--- src/rtl/mem_arbiter_if.sv ---
`default_nettype none
// ============================================================================
//  Module      : mem_arbiter_if
//  Description : Request/acknowledge and memory-port bundle for mem_arbiter.
//  Revision    : 1.0 - initial release
// ============================================================================
interface mem_arbiter_if #(
   parameter int ADDR_WIDTH = 16
);
   // Video (chroni) side
   logic [ADDR_WIDTH-1:0] chroni_addr;
   logic                  chroni_rd_req;
   logic                  chroni_dma_req;
   logic                  chroni_rd_ack;

   // CPU side
   logic [ADDR_WIDTH-1:0] cpu_addr;
   logic                  cpu_rd_req;
   logic                  cpu_wr_req;
   logic [7:0]            cpu_wr_data;
   logic                  cpu_rd_ack;
   logic                  cpu_wr_ack;

   // Shared read data, memory port and status
   logic [7:0]            rd_data;
   logic [ADDR_WIDTH-1:0] mem_addr;
   logic [7:0]            mem_wr_data;
   logic                  mem_we;
   logic [7:0]            mem_q;
   logic                  busy;

   // Arbiter side
   modport slave (
      input  chroni_addr,
      input  chroni_rd_req,
      input  chroni_dma_req,
      output chroni_rd_ack,
      input  cpu_addr,
      input  cpu_rd_req,
      input  cpu_wr_req,
      input  cpu_wr_data,
      output cpu_rd_ack,
      output cpu_wr_ack,
      output rd_data,
      output mem_addr,
      output mem_wr_data,
      output mem_we,
      input  mem_q,
      output busy
   );

   // Requester / memory side
   modport master (
      output chroni_addr,
      output chroni_rd_req,
      output chroni_dma_req,
      input  chroni_rd_ack,
      output cpu_addr,
      output cpu_rd_req,
      output cpu_wr_req,
      output cpu_wr_data,
      input  cpu_rd_ack,
      input  cpu_wr_ack,
      input  rd_data,
      input  mem_addr,
      input  mem_wr_data,
      input  mem_we,
      output mem_q,
      input  busy
   );
endinterface : mem_arbiter_if
`default_nettype wire

--- src/rtl/mem_arbiter.sv ---
`default_nettype none
// ============================================================================
//  Module      : mem_arbiter
//  Description : Single-port memory arbiter between video fetch and CPU.
//  Revision    : 1.0 - initial release
// ============================================================================
module mem_arbiter #(
   parameter int ADDR_WIDTH  = 16,
   parameter int MEM_LATENCY = 1
) (
   input  wire logic    sys_clk,
   input  wire logic    reset_n,
   mem_arbiter_if.slave bus
);

   localparam logic [1:0] c_st_idle    = 2'd0;
   localparam logic [1:0] c_st_rd_wait = 2'd1;
   localparam logic [1:0] c_st_wr      = 2'd2;
   localparam logic [1:0] c_st_done    = 2'd3;

   localparam logic [1:0] c_own_chroni_rd = 2'd0;
   localparam logic [1:0] c_own_cpu_rd    = 2'd1;
   localparam logic [1:0] c_own_cpu_wr    = 2'd2;

   localparam logic [2:0] c_last_cnt = 3'(MEM_LATENCY);

   generate
      if (MEM_LATENCY < 0 || MEM_LATENCY > 7) begin : g_bad_latency
         $error("mem_arbiter: MEM_LATENCY must be in 0..7");
      end
   endgenerate

   logic [1:0]            r_state;
   logic [1:0]            w_state_nxt;
   logic [1:0]            r_owner;
   logic [2:0]            r_cnt;
   logic                  r_dma_lock;
   logic [7:0]            r_rd_data;
   logic [ADDR_WIDTH-1:0] r_mem_addr;
   logic [7:0]            r_mem_wr_data;
   logic                  r_mem_we;

   logic                  w_grant_chroni;
   logic                  w_grant_cpu_wr;
   logic                  w_grant_cpu_rd;
   logic                  w_rd_last;

   logic                  w_chroni_rd_ack;
   logic                  w_cpu_rd_ack;
   logic                  w_cpu_wr_ack;
   logic                  w_busy;

   // Grants see the lock captured on the previous cycle, not the live DMA request.
   assign w_grant_chroni = bus.chroni_rd_req;
   assign w_grant_cpu_wr = !bus.chroni_rd_req && !r_dma_lock && bus.cpu_wr_req;
   assign w_grant_cpu_rd = !bus.chroni_rd_req && !r_dma_lock && !bus.cpu_wr_req
                           && bus.cpu_rd_req;
   assign w_rd_last      = (r_cnt == c_last_cnt);

   // State register
   always_ff @(posedge sys_clk) begin
      if (!reset_n) begin
         r_state <= c_st_idle;
      end else begin
         r_state <= w_state_nxt;
      end
   end

   // Next-state logic
   always_comb begin
      w_state_nxt = r_state;
      case (r_state)
         c_st_idle: begin
            if (w_grant_chroni || w_grant_cpu_rd) begin
               w_state_nxt = c_st_rd_wait;
            end else if (w_grant_cpu_wr) begin
               w_state_nxt = c_st_wr;
            end
         end
         c_st_rd_wait: begin
            if (w_rd_last) begin
               w_state_nxt = c_st_done;
            end
         end
         c_st_wr:   w_state_nxt = c_st_done;
         c_st_done: w_state_nxt = c_st_idle;
         default:   w_state_nxt = c_st_idle;
      endcase
   end

   // Output logic: acknowledges are a pure function of DONE and the recorded owner
   always_comb begin
      w_chroni_rd_ack = 1'b0;
      w_cpu_rd_ack    = 1'b0;
      w_cpu_wr_ack    = 1'b0;
      w_busy          = (r_state != c_st_idle);
      if (r_state == c_st_done) begin
         case (r_owner)
            c_own_chroni_rd: w_chroni_rd_ack = 1'b1;
            c_own_cpu_rd:    w_cpu_rd_ack    = 1'b1;
            c_own_cpu_wr:    w_cpu_wr_ack    = 1'b1;
            default: begin
               w_chroni_rd_ack = 1'b0;
            end
         endcase
      end
   end

   // Datapath: address/owner capture, latency counter, write strobe, read data
   always_ff @(posedge sys_clk) begin
      if (!reset_n) begin
         r_owner       <= c_own_chroni_rd;
         r_cnt         <= 3'd0;
         r_dma_lock    <= 1'b0;
         r_rd_data     <= 8'd0;
         r_mem_addr    <= '0;
         r_mem_wr_data <= 8'd0;
         r_mem_we      <= 1'b0;
      end else begin
         case (r_state)
            c_st_idle: begin
               r_dma_lock <= bus.chroni_dma_req;
               r_cnt      <= 3'd0;
               if (w_grant_chroni) begin
                  r_mem_addr <= bus.chroni_addr;
                  r_owner    <= c_own_chroni_rd;
               end else if (w_grant_cpu_wr) begin
                  r_mem_addr    <= bus.cpu_addr;
                  r_owner       <= c_own_cpu_wr;
                  r_mem_wr_data <= bus.cpu_wr_data;
                  r_mem_we      <= 1'b1;
               end else if (w_grant_cpu_rd) begin
                  r_mem_addr <= bus.cpu_addr;
                  r_owner    <= c_own_cpu_rd;
               end
            end
            c_st_rd_wait: begin
               if (w_rd_last) begin
                  r_rd_data <= bus.mem_q;
               end else begin
                  r_cnt <= r_cnt + 3'd1;
               end
            end
            c_st_wr: begin
               r_mem_we <= 1'b0;
            end
            default: begin
               r_mem_we <= 1'b0;
            end
         endcase
      end
   end

   assign bus.chroni_rd_ack = w_chroni_rd_ack;
   assign bus.cpu_rd_ack    = w_cpu_rd_ack;
   assign bus.cpu_wr_ack    = w_cpu_wr_ack;
   assign bus.busy          = w_busy;
   assign bus.rd_data       = r_rd_data;
   assign bus.mem_addr      = r_mem_addr;
   assign bus.mem_wr_data   = r_mem_wr_data;
   assign bus.mem_we        = r_mem_we;

endmodule : mem_arbiter
`default_nettype wire

--- src/flat_wrapper.sv ---
// flat-port wrapper written by rule: the top's interface ports become plain ports
module mem_arbiter_flat 
#(
   parameter int ADDR_WIDTH  = 16,
   parameter int MEM_LATENCY = 1
)
  (sys_clk, reset_n, bus_chroni_addr, bus_chroni_rd_req, bus_chroni_dma_req, bus_chroni_rd_ack, bus_cpu_addr, bus_cpu_rd_req, bus_cpu_wr_req, bus_cpu_wr_data, bus_cpu_rd_ack, bus_cpu_wr_ack, bus_rd_data, bus_mem_addr, bus_mem_wr_data, bus_mem_we, bus_mem_q, bus_busy);
  mem_arbiter_if #(.ADDR_WIDTH(ADDR_WIDTH)) bus_i ();
  input  wire logic sys_clk;
  input  wire logic reset_n;
  input wire logic [$bits(bus_i.chroni_addr)-1:0] bus_chroni_addr;
  input wire logic [$bits(bus_i.chroni_rd_req)-1:0] bus_chroni_rd_req;
  input wire logic [$bits(bus_i.chroni_dma_req)-1:0] bus_chroni_dma_req;
  output wire logic [$bits(bus_i.chroni_rd_ack)-1:0] bus_chroni_rd_ack;
  input wire logic [$bits(bus_i.cpu_addr)-1:0] bus_cpu_addr;
  input wire logic [$bits(bus_i.cpu_rd_req)-1:0] bus_cpu_rd_req;
  input wire logic [$bits(bus_i.cpu_wr_req)-1:0] bus_cpu_wr_req;
  input wire logic [$bits(bus_i.cpu_wr_data)-1:0] bus_cpu_wr_data;
  output wire logic [$bits(bus_i.cpu_rd_ack)-1:0] bus_cpu_rd_ack;
  output wire logic [$bits(bus_i.cpu_wr_ack)-1:0] bus_cpu_wr_ack;
  output wire logic [$bits(bus_i.rd_data)-1:0] bus_rd_data;
  output wire logic [$bits(bus_i.mem_addr)-1:0] bus_mem_addr;
  output wire logic [$bits(bus_i.mem_wr_data)-1:0] bus_mem_wr_data;
  output wire logic [$bits(bus_i.mem_we)-1:0] bus_mem_we;
  input wire logic [$bits(bus_i.mem_q)-1:0] bus_mem_q;
  output wire logic [$bits(bus_i.busy)-1:0] bus_busy;
  assign bus_i.chroni_addr = bus_chroni_addr;
  assign bus_i.chroni_rd_req = bus_chroni_rd_req;
  assign bus_i.chroni_dma_req = bus_chroni_dma_req;
  assign bus_chroni_rd_ack = bus_i.chroni_rd_ack;
  assign bus_i.cpu_addr = bus_cpu_addr;
  assign bus_i.cpu_rd_req = bus_cpu_rd_req;
  assign bus_i.cpu_wr_req = bus_cpu_wr_req;
  assign bus_i.cpu_wr_data = bus_cpu_wr_data;
  assign bus_cpu_rd_ack = bus_i.cpu_rd_ack;
  assign bus_cpu_wr_ack = bus_i.cpu_wr_ack;
  assign bus_rd_data = bus_i.rd_data;
  assign bus_mem_addr = bus_i.mem_addr;
  assign bus_mem_wr_data = bus_i.mem_wr_data;
  assign bus_mem_we = bus_i.mem_we;
  assign bus_i.mem_q = bus_mem_q;
  assign bus_busy = bus_i.busy;
  mem_arbiter #(.ADDR_WIDTH(ADDR_WIDTH), .MEM_LATENCY(MEM_LATENCY)) u_core (.sys_clk(sys_clk), .reset_n(reset_n), .bus(bus_i));
endmodule
--- config.mk ---
export PLATFORM = ihp-sg13g2
export DESIGN_NAME = mem_arbiter_flat
export DESIGN_NICKNAME = d
export VERILOG_FILES = /design/src/rtl/mem_arbiter_if.sv /design/src/rtl/mem_arbiter.sv /design/src/flat_wrapper.sv
export SDC_FILE = /design/constraint.sdc
export NUM_CORES = 1
export LEC_CHECK = 0
export BUFFER_PORTS_ARGS = -buffer_cell sg13g2_buf_2
export CAP_MARGIN = 25
export CORE_MARGIN = 25
export CORE_UTILIZATION = 35
export CTS_BUF_LIST = sg13g2_buf_16
export CTS_CLUSTER_SIZE = 5
export DETAILED_ROUTE_END_ITERATION = 8
export PLACE_DENSITY = 0.67
export SETUP_SLACK_MARGIN = 0.05
export SYNTH_ARGS = -nofsm -noshare
export SYNTH_HDL_FRONTEND = slang
export SYNTH_SLANG_ARGS = --single-unit
export TNS_END_PERCENT = 10
--- constraint.sdc ---
create_clock -name sys_clk -period 3.1 [get_ports sys_clk]
set_input_delay 0 -clock sys_clk [delete_from_list [all_inputs] [get_ports sys_clk]]
set_output_delay 0 -clock sys_clk [all_outputs]
set_load 0.005 [all_outputs]
# == After elaboration in Yosys (flattened, before gate mapping) ==
# Index checks and enable logic that the tools add are counted.
# totals
out_inout_bits,37
ff_bits,41
# op_classes
add_sub_neg,1
n_bitwise,2
n_reduce_logical,19
mux,21
eq_ne,11
# op_table
op,count
16-bit two-way mux,3
2-bit two-way mux,6
1-bit two-way mux,8
2-bit case mux with 4 select lines,1
2-bit AND reduction,4
"2-bit == test, second input constant",3
3-bit case mux with 2 select lines,1
3-bit AND reduction,2
"2-bit by 1-bit == test with 1-bit output, second input constant",2
1-bit logical AND,4
2-bit zero test,2
"2-bit by 1-bit != test with 1-bit output, second input constant",2
"2-bit != test, second input constant",2
2-bit nonzero test,2
"3-bit by 1-bit adder with 3-bit output, second input constant",1
"3-bit by 1-bit == test with 1-bit output, second input constant",1
1-bit zero test,3
3-bit two-way mux,1
"3-bit by 1-bit != test with 1-bit output, second input constant",1
3-bit nonzero test,1
1-bit NOT,2
1-bit case mux with 2 select lines,1
1-bit logical OR,1

# == Logic depth before layout (Yosys ltp) ==
# Gate-level depths: netlist of the first run.
# logic_depth
word_depth,7
mapped_depth,6

# == Worst setup path after synthesis of the first run ==
# Ideal clock, no wire load.
# synth_path
path_kind,flip-flop to flip-flop
start,reg u_core.r_state[0]
end,"reg u_core.r_mem_addr[3], in the netlist u_core.bus.mem_addr[3]"
stages_incl_launch_ff,7
setup_ns,0.118
slack_ns,2.120
arrival_ns,0.862
path_cell_list,dfrbpq_1 -> nor2_2 -> inv_4 -> nor3_2 -> buf_8 -> a21oi_1 -> nor2b_1
# synth_via
elab_chain_cells,2
# synth_lines
item,line,rtl
start: declaration,mem_arbiter.sv:33,logic [1:0] r_state;
start signal: assignment,mem_arbiter.sv:63,r_state <= c_st_idle;
start signal: assignment,mem_arbiter.sv:65,r_state <= w_state_nxt;
2-bit zero test,mem_arbiter.sv:120,case (r_state)
2-bit AND reduction (no line),n/a,
end signal: assignment,mem_arbiter.sv:125,r_mem_addr <= bus.chroni_addr;
end signal: assignment,mem_arbiter.sv:128,r_mem_addr <= bus.cpu_addr;
end signal: assignment,mem_arbiter.sv:133,r_mem_addr <= bus.cpu_addr;
end: declaration,mem_arbiter.sv:39,logic [ADDR_WIDTH-1:0] r_mem_addr;
# Every way passes these cells.
# A chain may end at the register's enable or synchronous reset.

# == Worst setup path in the final report of the first run ==
# layout_path
start,reg u_core.r_state[1]
end,"reg u_core.r_mem_addr[3], in the netlist u_core.bus.mem_addr[3]"
# Same word-level chain as after synthesis.

==> qor.csv, run 1 <==
metric,value,unit
outcome,finished clean,
Pleak,0.3552,uW
share of layout cells above drive strength 1,0.2725,
Ys Warns,1,
Synth cell types,25,
Skew-Pair Late Insertion Delay,0.16,ns
"Reg clk slew, reported paths",0.02,ns
detailed-route via count,1912,
final setup TNS,0,ns
WP data required,3.15,ns
CTS buffer count,9,
placed inst area,4826,um^2
sequential share of the synthesized area,0.5335,
Worst Setup End Kind,flip-flop,
Tap Count,0,
GR Util All Layers,0.05065,
fin. max-slew vios,0,
vias in the first global route,1964,
slew at the pin with the worst max-slew slack,0.2688,ns
Final ANT Viol Nets,0,
Row Count,27,
max-fanout violation count,0,
fin crit share,0.4670,
Slew headroom,0.8928,
Max-Cap Viols,0,
fill cell count,629,
routed wire length,8993,um
"Core Util, Final",0.5068,
hpwl dp,7449,um
Syn Inst Count,235,
Ant. Diodes,0,
Num Clock Sinks,41,
Initial Utilization,0.3575,
crit path launch type,flip-flop,
largest net degree at the start of global routing,9,
die area,23630,um^2
H-tree levels,3,
Crit Path Class,reg -> reg,
minimum clock period,1.448,ns
area delta synth->final,41.78,%
crit path DAT,1.49,ns
"Design Area, Final",5338,um^2
Final Hold Fails,0,
Placer Congestion,0.5869,
RSZ-0062 raised after global routing,false,
Die Y,153.7,um
maximum vdd drop,0.005355,V
IO Count,91,
Max Clock Freq,690.7,MHz
Final Setup Violations,0,
#FFs+latches synth,41,
antenna violations before repair,0,
Clock Path Buffers,2,
Hold/Removal Path Class,in -> reg,
Initial DRC Count,127,
Pwr Total,1540,uW
Overflow after GRT,0,
clock root buffer master,buf_16,
mapped cell area,3765,um^2
first-pass GRT wire length,13000,um
Buffers on Ports,90,
per-cell routed wire length,23.12,um
skew final,0.001803,ns
Crit Path Max Fanout,8,
TritonRoute pass-1 iters,4,
core area,10530,um^2
# DRC,0,
# nets final,438,
Avg Synthesized Cell Area,16.02,um^2
Pwr per Cell Area,288.4,nW/um^2
TritonCTS clock tree,done,
Die Width,153.7,um
Via density,4.915,
==> final cells by class <==
type	instances	area (um^2)	share of cell area
Sequential cell	41	2009	0.3763
Clock inverter	7	38.10	0.007138
Multi-Input combinational cell	171	1519	0.2845
Timing Repair Buffer	114	1027	0.1924
Inverter	6	39.92	0.007478
Tie cell	41	297.6	0.05574
Clock buffer	9	408.2	0.07648
==> per-layer routing <==
metal | track usage | wire length (um)
Metal2 | 0.1224 | 4787
Metal5 | 0 | 0
Metal3 | 0.08429 | 4145
Metal4 | 0 | 60
==> timing repair <==
action	4_1_cts	5_1_grt
endpoints found under the setup margin	0	0
setup buffers	0	0
resized for setup	0	0
hold buffers	4	0
hold endpoints to repair	4	0
==> metrics by stage <==
| stage | std cells | hold slack [ns] | setup slack (ns) |
|---|---|---|---|
| 2_1_floorplan | 275 | 0.1036 | 2.120 |
| 6_report | 389 | 0.01240 | 1.652 |
| 5_1_grt | 389 | 0.007528 | 1.504 |
| 3_3_place_gp | 369 | 0.1706 | 1.717 |
| 3_5_place_dp | 369 | 0.1743 | 1.653 |
| 4_1_cts | 389 | 0.00002798 | 1.638 |
==> kinds of logic after synthesis <==
kind of cell,after synthesis,share of synthesized area
AO/OA/AOI/OAI,62,0.1542
buffers and inverters,22,0.06121
flip-flops,41,0.5335
multiplexers,1,0.004819
other,1,0.001928
AND/OR/NAND/NOR,108,0.2443
==> registers in the layout, indices dropped and copies added, names as in the netlist <==
name / count
u_core.r_dma_lock: 1
u_core.bus.mem_addr: 16
u_core.bus.mem_wr_data: 8
u_core.r_cnt: 3
u_core.bus.rd_data: 8
u_core.r_state: 2
u_core.r_owner: 2
u_core.bus.mem_we: 1
==> placed cells by master (no fill, tap or decap), drive strengths merged <==
cell and n:
inv 13, nand2b 26, a21o 1, o21ai 28, mux2 1, a21oi 31
nor2 24, nor2b 19, buf 119, and2 1, nand3b 1, nand3 10
tiehi 41, nor3 6, dlygate4sd3 4, dfrbpq 41, a22oi 2, nand2 21
==> power breakdown <==
part | switching [uW] | total (uW) | internal [uW]
Combinational | 77.5 | 153 | 75.4
Clock | 176 | 604 | 428
Sequential | 14.6 | 782 | 768
==> cells in the mapped netlist <==
master     n  share of area
mux2_1     1         0.0048
buf_1      5         0.0096
a21oi_1   29          0.070
inv_1      4         0.0058
o21ai_1   28          0.067
and2_1     1         0.0024
nor3_1     4         0.0096
buf_8      3          0.019
nor2_1    23          0.044
a22oi_1    2         0.0058
a21oi_2    2         0.0077
buf_4      2         0.0077
nand2b_1  26          0.063
buf_2      6          0.014
nor2b_1   19          0.046
nand3b_1   1         0.0034
nor2_2     1         0.0029
nor3_2     2         0.0087
tiehi      1         0.0019
a21o_1     1         0.0034
inv_2      1         0.0019
nand3_1   10          0.024
dfrbpq_1  41           0.53
nand2_1   21          0.040
inv_4      1         0.0029
==> path summary, 6_finish.rpt <==
check,depth (start not counted),slack (ns),endpoint,start
max reg2reg,8,1.65,u_core.bus.mem_addr[3],u_core.r_state[1]
max,8,1.65,u_core.bus.mem_addr[3],u_core.r_state[1]
min,3,0.01,u_core.bus.mem_wr_data[6],bus_cpu_wr_data[6]
min reg2reg,2,0.29,u_core.bus.mem_wr_data[6],u_core.bus.mem_wr_data[6]
==> worst max-delay path: stages, from the launching register on <==
cell,delay [ns]
dfrbpq_1,0.22
nor2_2,0.15
inv_4,0.06
nor3_2,0.18
buf_1,0.20
buf_1,0.17
buf_1,0.19
a21oi_1,0.09
nor2b_1,0.08
(Power assumes the default switching activity.)
==> run 2, diff against run 1 <==
Settings changed: PLACE_DENSITY 0.67 to 0.7.
Clock period 3.1 ns to 1.3 ns, I/O delays scaled along.
==> run 2 against run 1 <==
- non-clock buffer count grew 5
- critical path depth shrank 1
- utilization grew 0.59 points
- cell count is 1.3% higher
- flip-flop and latch count stayed put
- wire length down 0.51%
- first-iteration DRC count is 43% lower
- sequential share of layout area shrank 0.43 points
- clock-buffer cell count unchanged
- maximum frequency is 27% higher
- global-route usage hardly changed
- die area stayed put
==> qor.csv, run 2 (synthesis results as in run 1) <==
metric,value,unit
IO Count,91,
fin. max-slew vios,0,
core area,10530,um^2
clock root buffer master,buf_16,
"commonest non-fill, non-tap cell in the layout",buf_2,
share of layout cells above drive strength 1,0.2843,
Top Usage Layer GRT,Metal2,
RSZ-0062 raised after global routing,false,
TritonRoute pass-1 iters,4,
Die Width,153.7,um
FF+latch area,2009,um^2
GR Util All Layers,0.05031,
Final ANT Viol Nets,0,
TritonCTS clock tree,done,
outcome,finished clean,
Row Count,27,
most frequent cells in the layout,"buf_2 (95), dfrbpq_1 (41), tiehi (41)",
Overflow after GRT,0,
die area,23630,um^2
# DRC,0,
Clk network pwr share,0.391,
max reg flops,16,
setup slack after layout,0.1566,ns
sequential power share,0.507,
crit path launch type,flip-flop,
Tap Count,0,
Num Clock Sinks,41,
Min Hold Slack,0.01280,ns
routing usage on Metal2,0.1255,
vias in the first global route,1936,
area delta synth->final,43.42,%
Pleak,0.3518,uW
Max Clock Freq,874.6,MHz
Clock Path Buffers,2,
Metal4 usage in global routing,0,
Pwr Total,3680,uW
Comb power frac,0.102,
crit path DAT,1.19,ns
Crit Path Max Fanout,8,
# nets final,443,
first-pass GRT wire length,12890,um
largest net degree at the start of global routing,9,
detailed-route via count,1915,
slew at the pin with the worst max-slew slack,0.2432,ns
worst slack at placement,0.1617,ns
Die Y,153.7,um
WP data required,1.34,ns
Slew headroom,0.9030,
Crit Path Class,reg -> reg,
multi-input logic area,1519,um^2
fin crit share,0.8795,
Pwr per Cell Area,681.5,nW/um^2
fill cell count,623,
routed wire length,8947,um
per-cell routed wire length,22.71,um
Metal3 Use GR,0.08075,
Worst Setup End Kind,flip-flop,
Placer Congestion,0.5738,
sw power,640.1,uW
# resized after CTS,0,
Initial DRC Count,73,
Ant. Diodes,0,
Initial Utilization,0.3575,
Skew-Pair Late Insertion Delay,0.16,ns
internal power,3040,uW
maximum vdd drop,0.005326,V
skew final,0.001638,ns
Via density,4.860,
minimum clock period,1.143,ns
Final Setup Violations,0,
Hold/Removal Path Class,in -> reg,
Sw Ratio,0.1739,
"Core Util, Final",0.5127,
Final Hold Fails,0,
antenna violations before repair,0,
Buffers on Ports,90,
max-fanout violation count,0,
final setup TNS,0,ns
"Reg clk slew, reported paths",0.02,ns
hpwl dp,7425,um
H-tree levels,3,
Max-Cap Viols,0,
CTS buffer count,9,
[run 2: cell count changes in the layout (fill, tap and decap cells not counted), sizes merged]
cell	before	now
dlygate4sd3	4	5
buf	119	123
[run 2: power by group through the flow]
stage	registers (uW)	clock network [uW]	logic, uW
after detailed placement	1880	0	368
final	1870	1440	374
after global routing	1870	1510	419
after CTS	1870	1470	379
after floorplan	1870	0	219
after global placement	1880	0	362
[run 2: metrics by stage]
step                      cells  cell area (um^2)
after floorplan             275              4055
after CTS                   394              5400
final                       394              5400
after global placement      373              4872
after detailed placement    373              4872
after global routing        394              5400
[run 2: path summary, 6_finish.rpt]
check | from | to | slack [ns] | cells after the start
max | u_core.r_state[1] | u_core.bus.mem_addr[11] | 0.16 | 7
min | bus_cpu_wr_data[5] | u_core.bus.mem_wr_data[5] | 0.01 | 3
max reg2reg | u_core.r_state[1] | u_core.bus.mem_addr[11] | 0.16 | 7
min reg2reg | u_core.bus.mem_wr_data[4] | u_core.bus.mem_wr_data[4] | 0.28 | 2
[run 2: what timing repair did]
action | CTS | global route
endpoints found under the setup margin | 0 | 0
setup buffers | 0 | 0
endpoints found under the hold margin | 5 | 0
hold buffers | 5 | 0
[run 2: cell type report]
cell class	count	area share
clock buffer	9	0.07560
clock inverter	7	0.007056
inverter	6	0.007392
multi-input combinational	171	0.2812
sequential	41	0.3720
tie	41	0.05511
timing repair buffer	119	0.2016
[run 2: critical path, stage by stage, from the launching register on]
cell,delay [ns]
dfrbpq_1,0.23
nor2_2,0.15
inv_4,0.05
nor3_2,0.11
buf_2,0.13
buf_1,0.16
a21oi_1,0.10
nor2b_1,0.09
[run 2: metal layers]
metal | share of wire | wire length (um)
Metal4 | 0.0058 | 52
Metal3 | 0.45 | 4006
Metal5 | 0.00045 | 4
Metal2 | 0.55 | 4884
==> run 3, diff against run 2 <==
Settings changed: CORE_UTILIZATION 35 to 45, PLACE_DENSITY 0.7 to 0.85.
==> run 3 against run 2 <==
- worst hold slack worse by 0.0034 ns
- clock-buffer cell count stayed put
- via count is 1.5% lower
- non-clock buffer count is 7 lower
- critical endpoint is now u_core.bus.mem_addr[0]
- combinational power is 2% lower
- clock power hardly changed
- first-iteration DRC count is 6.8% higher
==> qor.csv, run 3 (synthesis results as in run 1) <==
metric,value,unit
crit path launch type,flip-flop,
minimum clock period,1.182,ns
placed inst area,4837,um^2
skew final,0.001077,ns
Clock Path Buffers,2,
Slew headroom,0.8923,
detailed-route via count,1887,
Placer Congestion,0.5745,
worst slack at placement,0.1254,ns
Clk network pwr share,0.391,
Ant. Diodes,0,
share of layout cells above drive strength 1,0.2817,
Via density,4.876,
area delta synth->final,40.82,%
Initial Utilization,0.4773,
Worst Setup End Kind,flip-flop,
Crit Path Class,reg -> reg,
Crit Path Max Fanout,8,
most frequent cells in the layout,"buf_2 (93), dfrbpq_1 (41), tiehi (41)",
H-tree levels,3,
clock root buffer master,buf_16,
DR WL Metal3,4083,um
Initial DRC Count,78,
first-pass GRT wire length,12560,um
Tap Count,0,
Hold/Removal Path Class,in -> reg,
Max Clock Freq,846.2,MHz
vias in the first global route,1923,
Row Count,23,
WP data required,1.34,ns
Critical Path Source,u_core.r_state[1],
multi-input logic area,1519,um^2
hold path start,bus_cpu_wr_data[4],
TritonCTS clock tree,done,
"Design Area, Final",5302,um^2
# DRC,0,
Buffers on Ports,90,
fill cell count,406,
TritonRoute pass-1 iters,4,
RSZ-0062 raised after global routing,true,
Pwr Total,3666,uW
Die Y,141.5,um
CTS buffer count,9,
Overflow after GRT,0,
final setup TNS,0,ns
Final Setup Violations,0,
# nets final,436,
internal power,3030,uW
Pwr per Cell Area,691.5,nW/um^2
die area,20010,um^2
Pleak,0.1969,uW
Num Clock Sinks,41,
hpwl dp,7299,um
setup slack after layout,0.1183,ns
Die Width,141.5,um
Metal2 WL,4585,um
# Post-CTS Setup Buffers,0,
routed wire length,8755,um
sw power,636.0,uW
Comb power frac,0.100,
slew at the pin with the worst max-slew slack,0.2700,ns
outcome,finished clean,
largest net degree at the start of global routing,9,
sequential power share,0.509,
Skew-Pair Late Insertion Delay,0.16,ns
fin. max-slew vios,0,
WL Metal4,86,um
Max-Cap Viols,0,
"commonest non-fill, non-tap cell in the layout",buf_2,
FF+latch area,2009,um^2
per-cell routed wire length,22.62,um
max-fanout violation count,0,
crit path DAT,1.23,ns
core area,7887,um^2
Final Hold Fails,0,
r2r startpoint,u_core.r_state[1],
IO Count,91,
GR Util All Layers,0.05877,
fin crit share,0.9090,
max reg flops,16,
maximum vdd drop,0.003726,V
"Reg clk slew, reported paths",0.02,ns
Sw Ratio,0.1735,
antenna violations before repair,0,
Final ANT Viol Nets,0,
run 3: cell count changes in the layout (fill, tap and decap cells not counted), sizes merged:
| cell | change |
|---|---|
| dlygate4sd3 | -4 |
| buf | -3 |
run 3: final cells by class:
| cell class | instances | share of cell area |
|---|---|---|
| flip-flops and latches | 41 | 0.3788 |
| multi-input cells | 171 | 0.2864 |
| repair buffers | 112 | 0.1869 |
| clock buffers | 9 | 0.07700 |
| tie cells | 41 | 0.05613 |
| inverters | 6 | 0.007529 |
| clock inverters | 7 | 0.007187 |
run 3: what timing repair did:
item | 4_1_cts | 5_1_grt
hold buffers | 1 | 0
hold endpoints to repair | 1 | 0
endpoints found under the setup margin | 0 | 8
resized for setup | 0 | 1
run 3: per-layer routing:
layer / part of all wire / GRT usage
Metal3: 0.47 / 0.09618
Metal2: 0.52 / 0.1443
Metal4: 0.0098 / 0
Metal5: 0 / 0
run 3: path summary, 6_finish.rpt:
kind | end | slack [ns] | cells past startpoint
worst min-delay path | u_core.bus.mem_wr_data[4] | 0.009 | 3
worst max-delay path | u_core.bus.mem_addr[0] | 0.12 | 7
worst max register to register | u_core.bus.mem_addr[0] | 0.12 | 7
worst min register to register | u_core.bus.mem_wr_data[6] | 0.28 | 2
run 3: metrics by stage:
step,cells,util,hold slack (ns)
after floorplan,275,-,0.1036
after global placement,370,0.6133,0.1692
after detailed placement,370,0.6133,0.1712
after CTS,387,0.6720,0.0008018
after global routing,387,0.6722,0.005038
final,387,0.6722,0.009398
run 3: power by group through the flow:
| stage | Clock [uW] | Combinational (uW) | Sequential (uW) |
|---|---|---|---|
| floorplan | 0 | 219 | 1870 |
| global placement | 0 | 350 | 1880 |
| detailed placement | 0 | 363 | 1880 |
| CTS | 1450 | 367 | 1870 |
| global route | 1500 | 407 | 1880 |
| finish | 1430 | 365 | 1870 |
run 3: worst max-delay path: stages, from the launching register on:
cell and delay (ns):
dfrbpq_1 0.23, nor2_2 0.15, inv_4 0.05, nor3_2 0.15
buf_2 0.15, buf_1 0.16, a21oi_1 0.09, nor2b_1 0.08
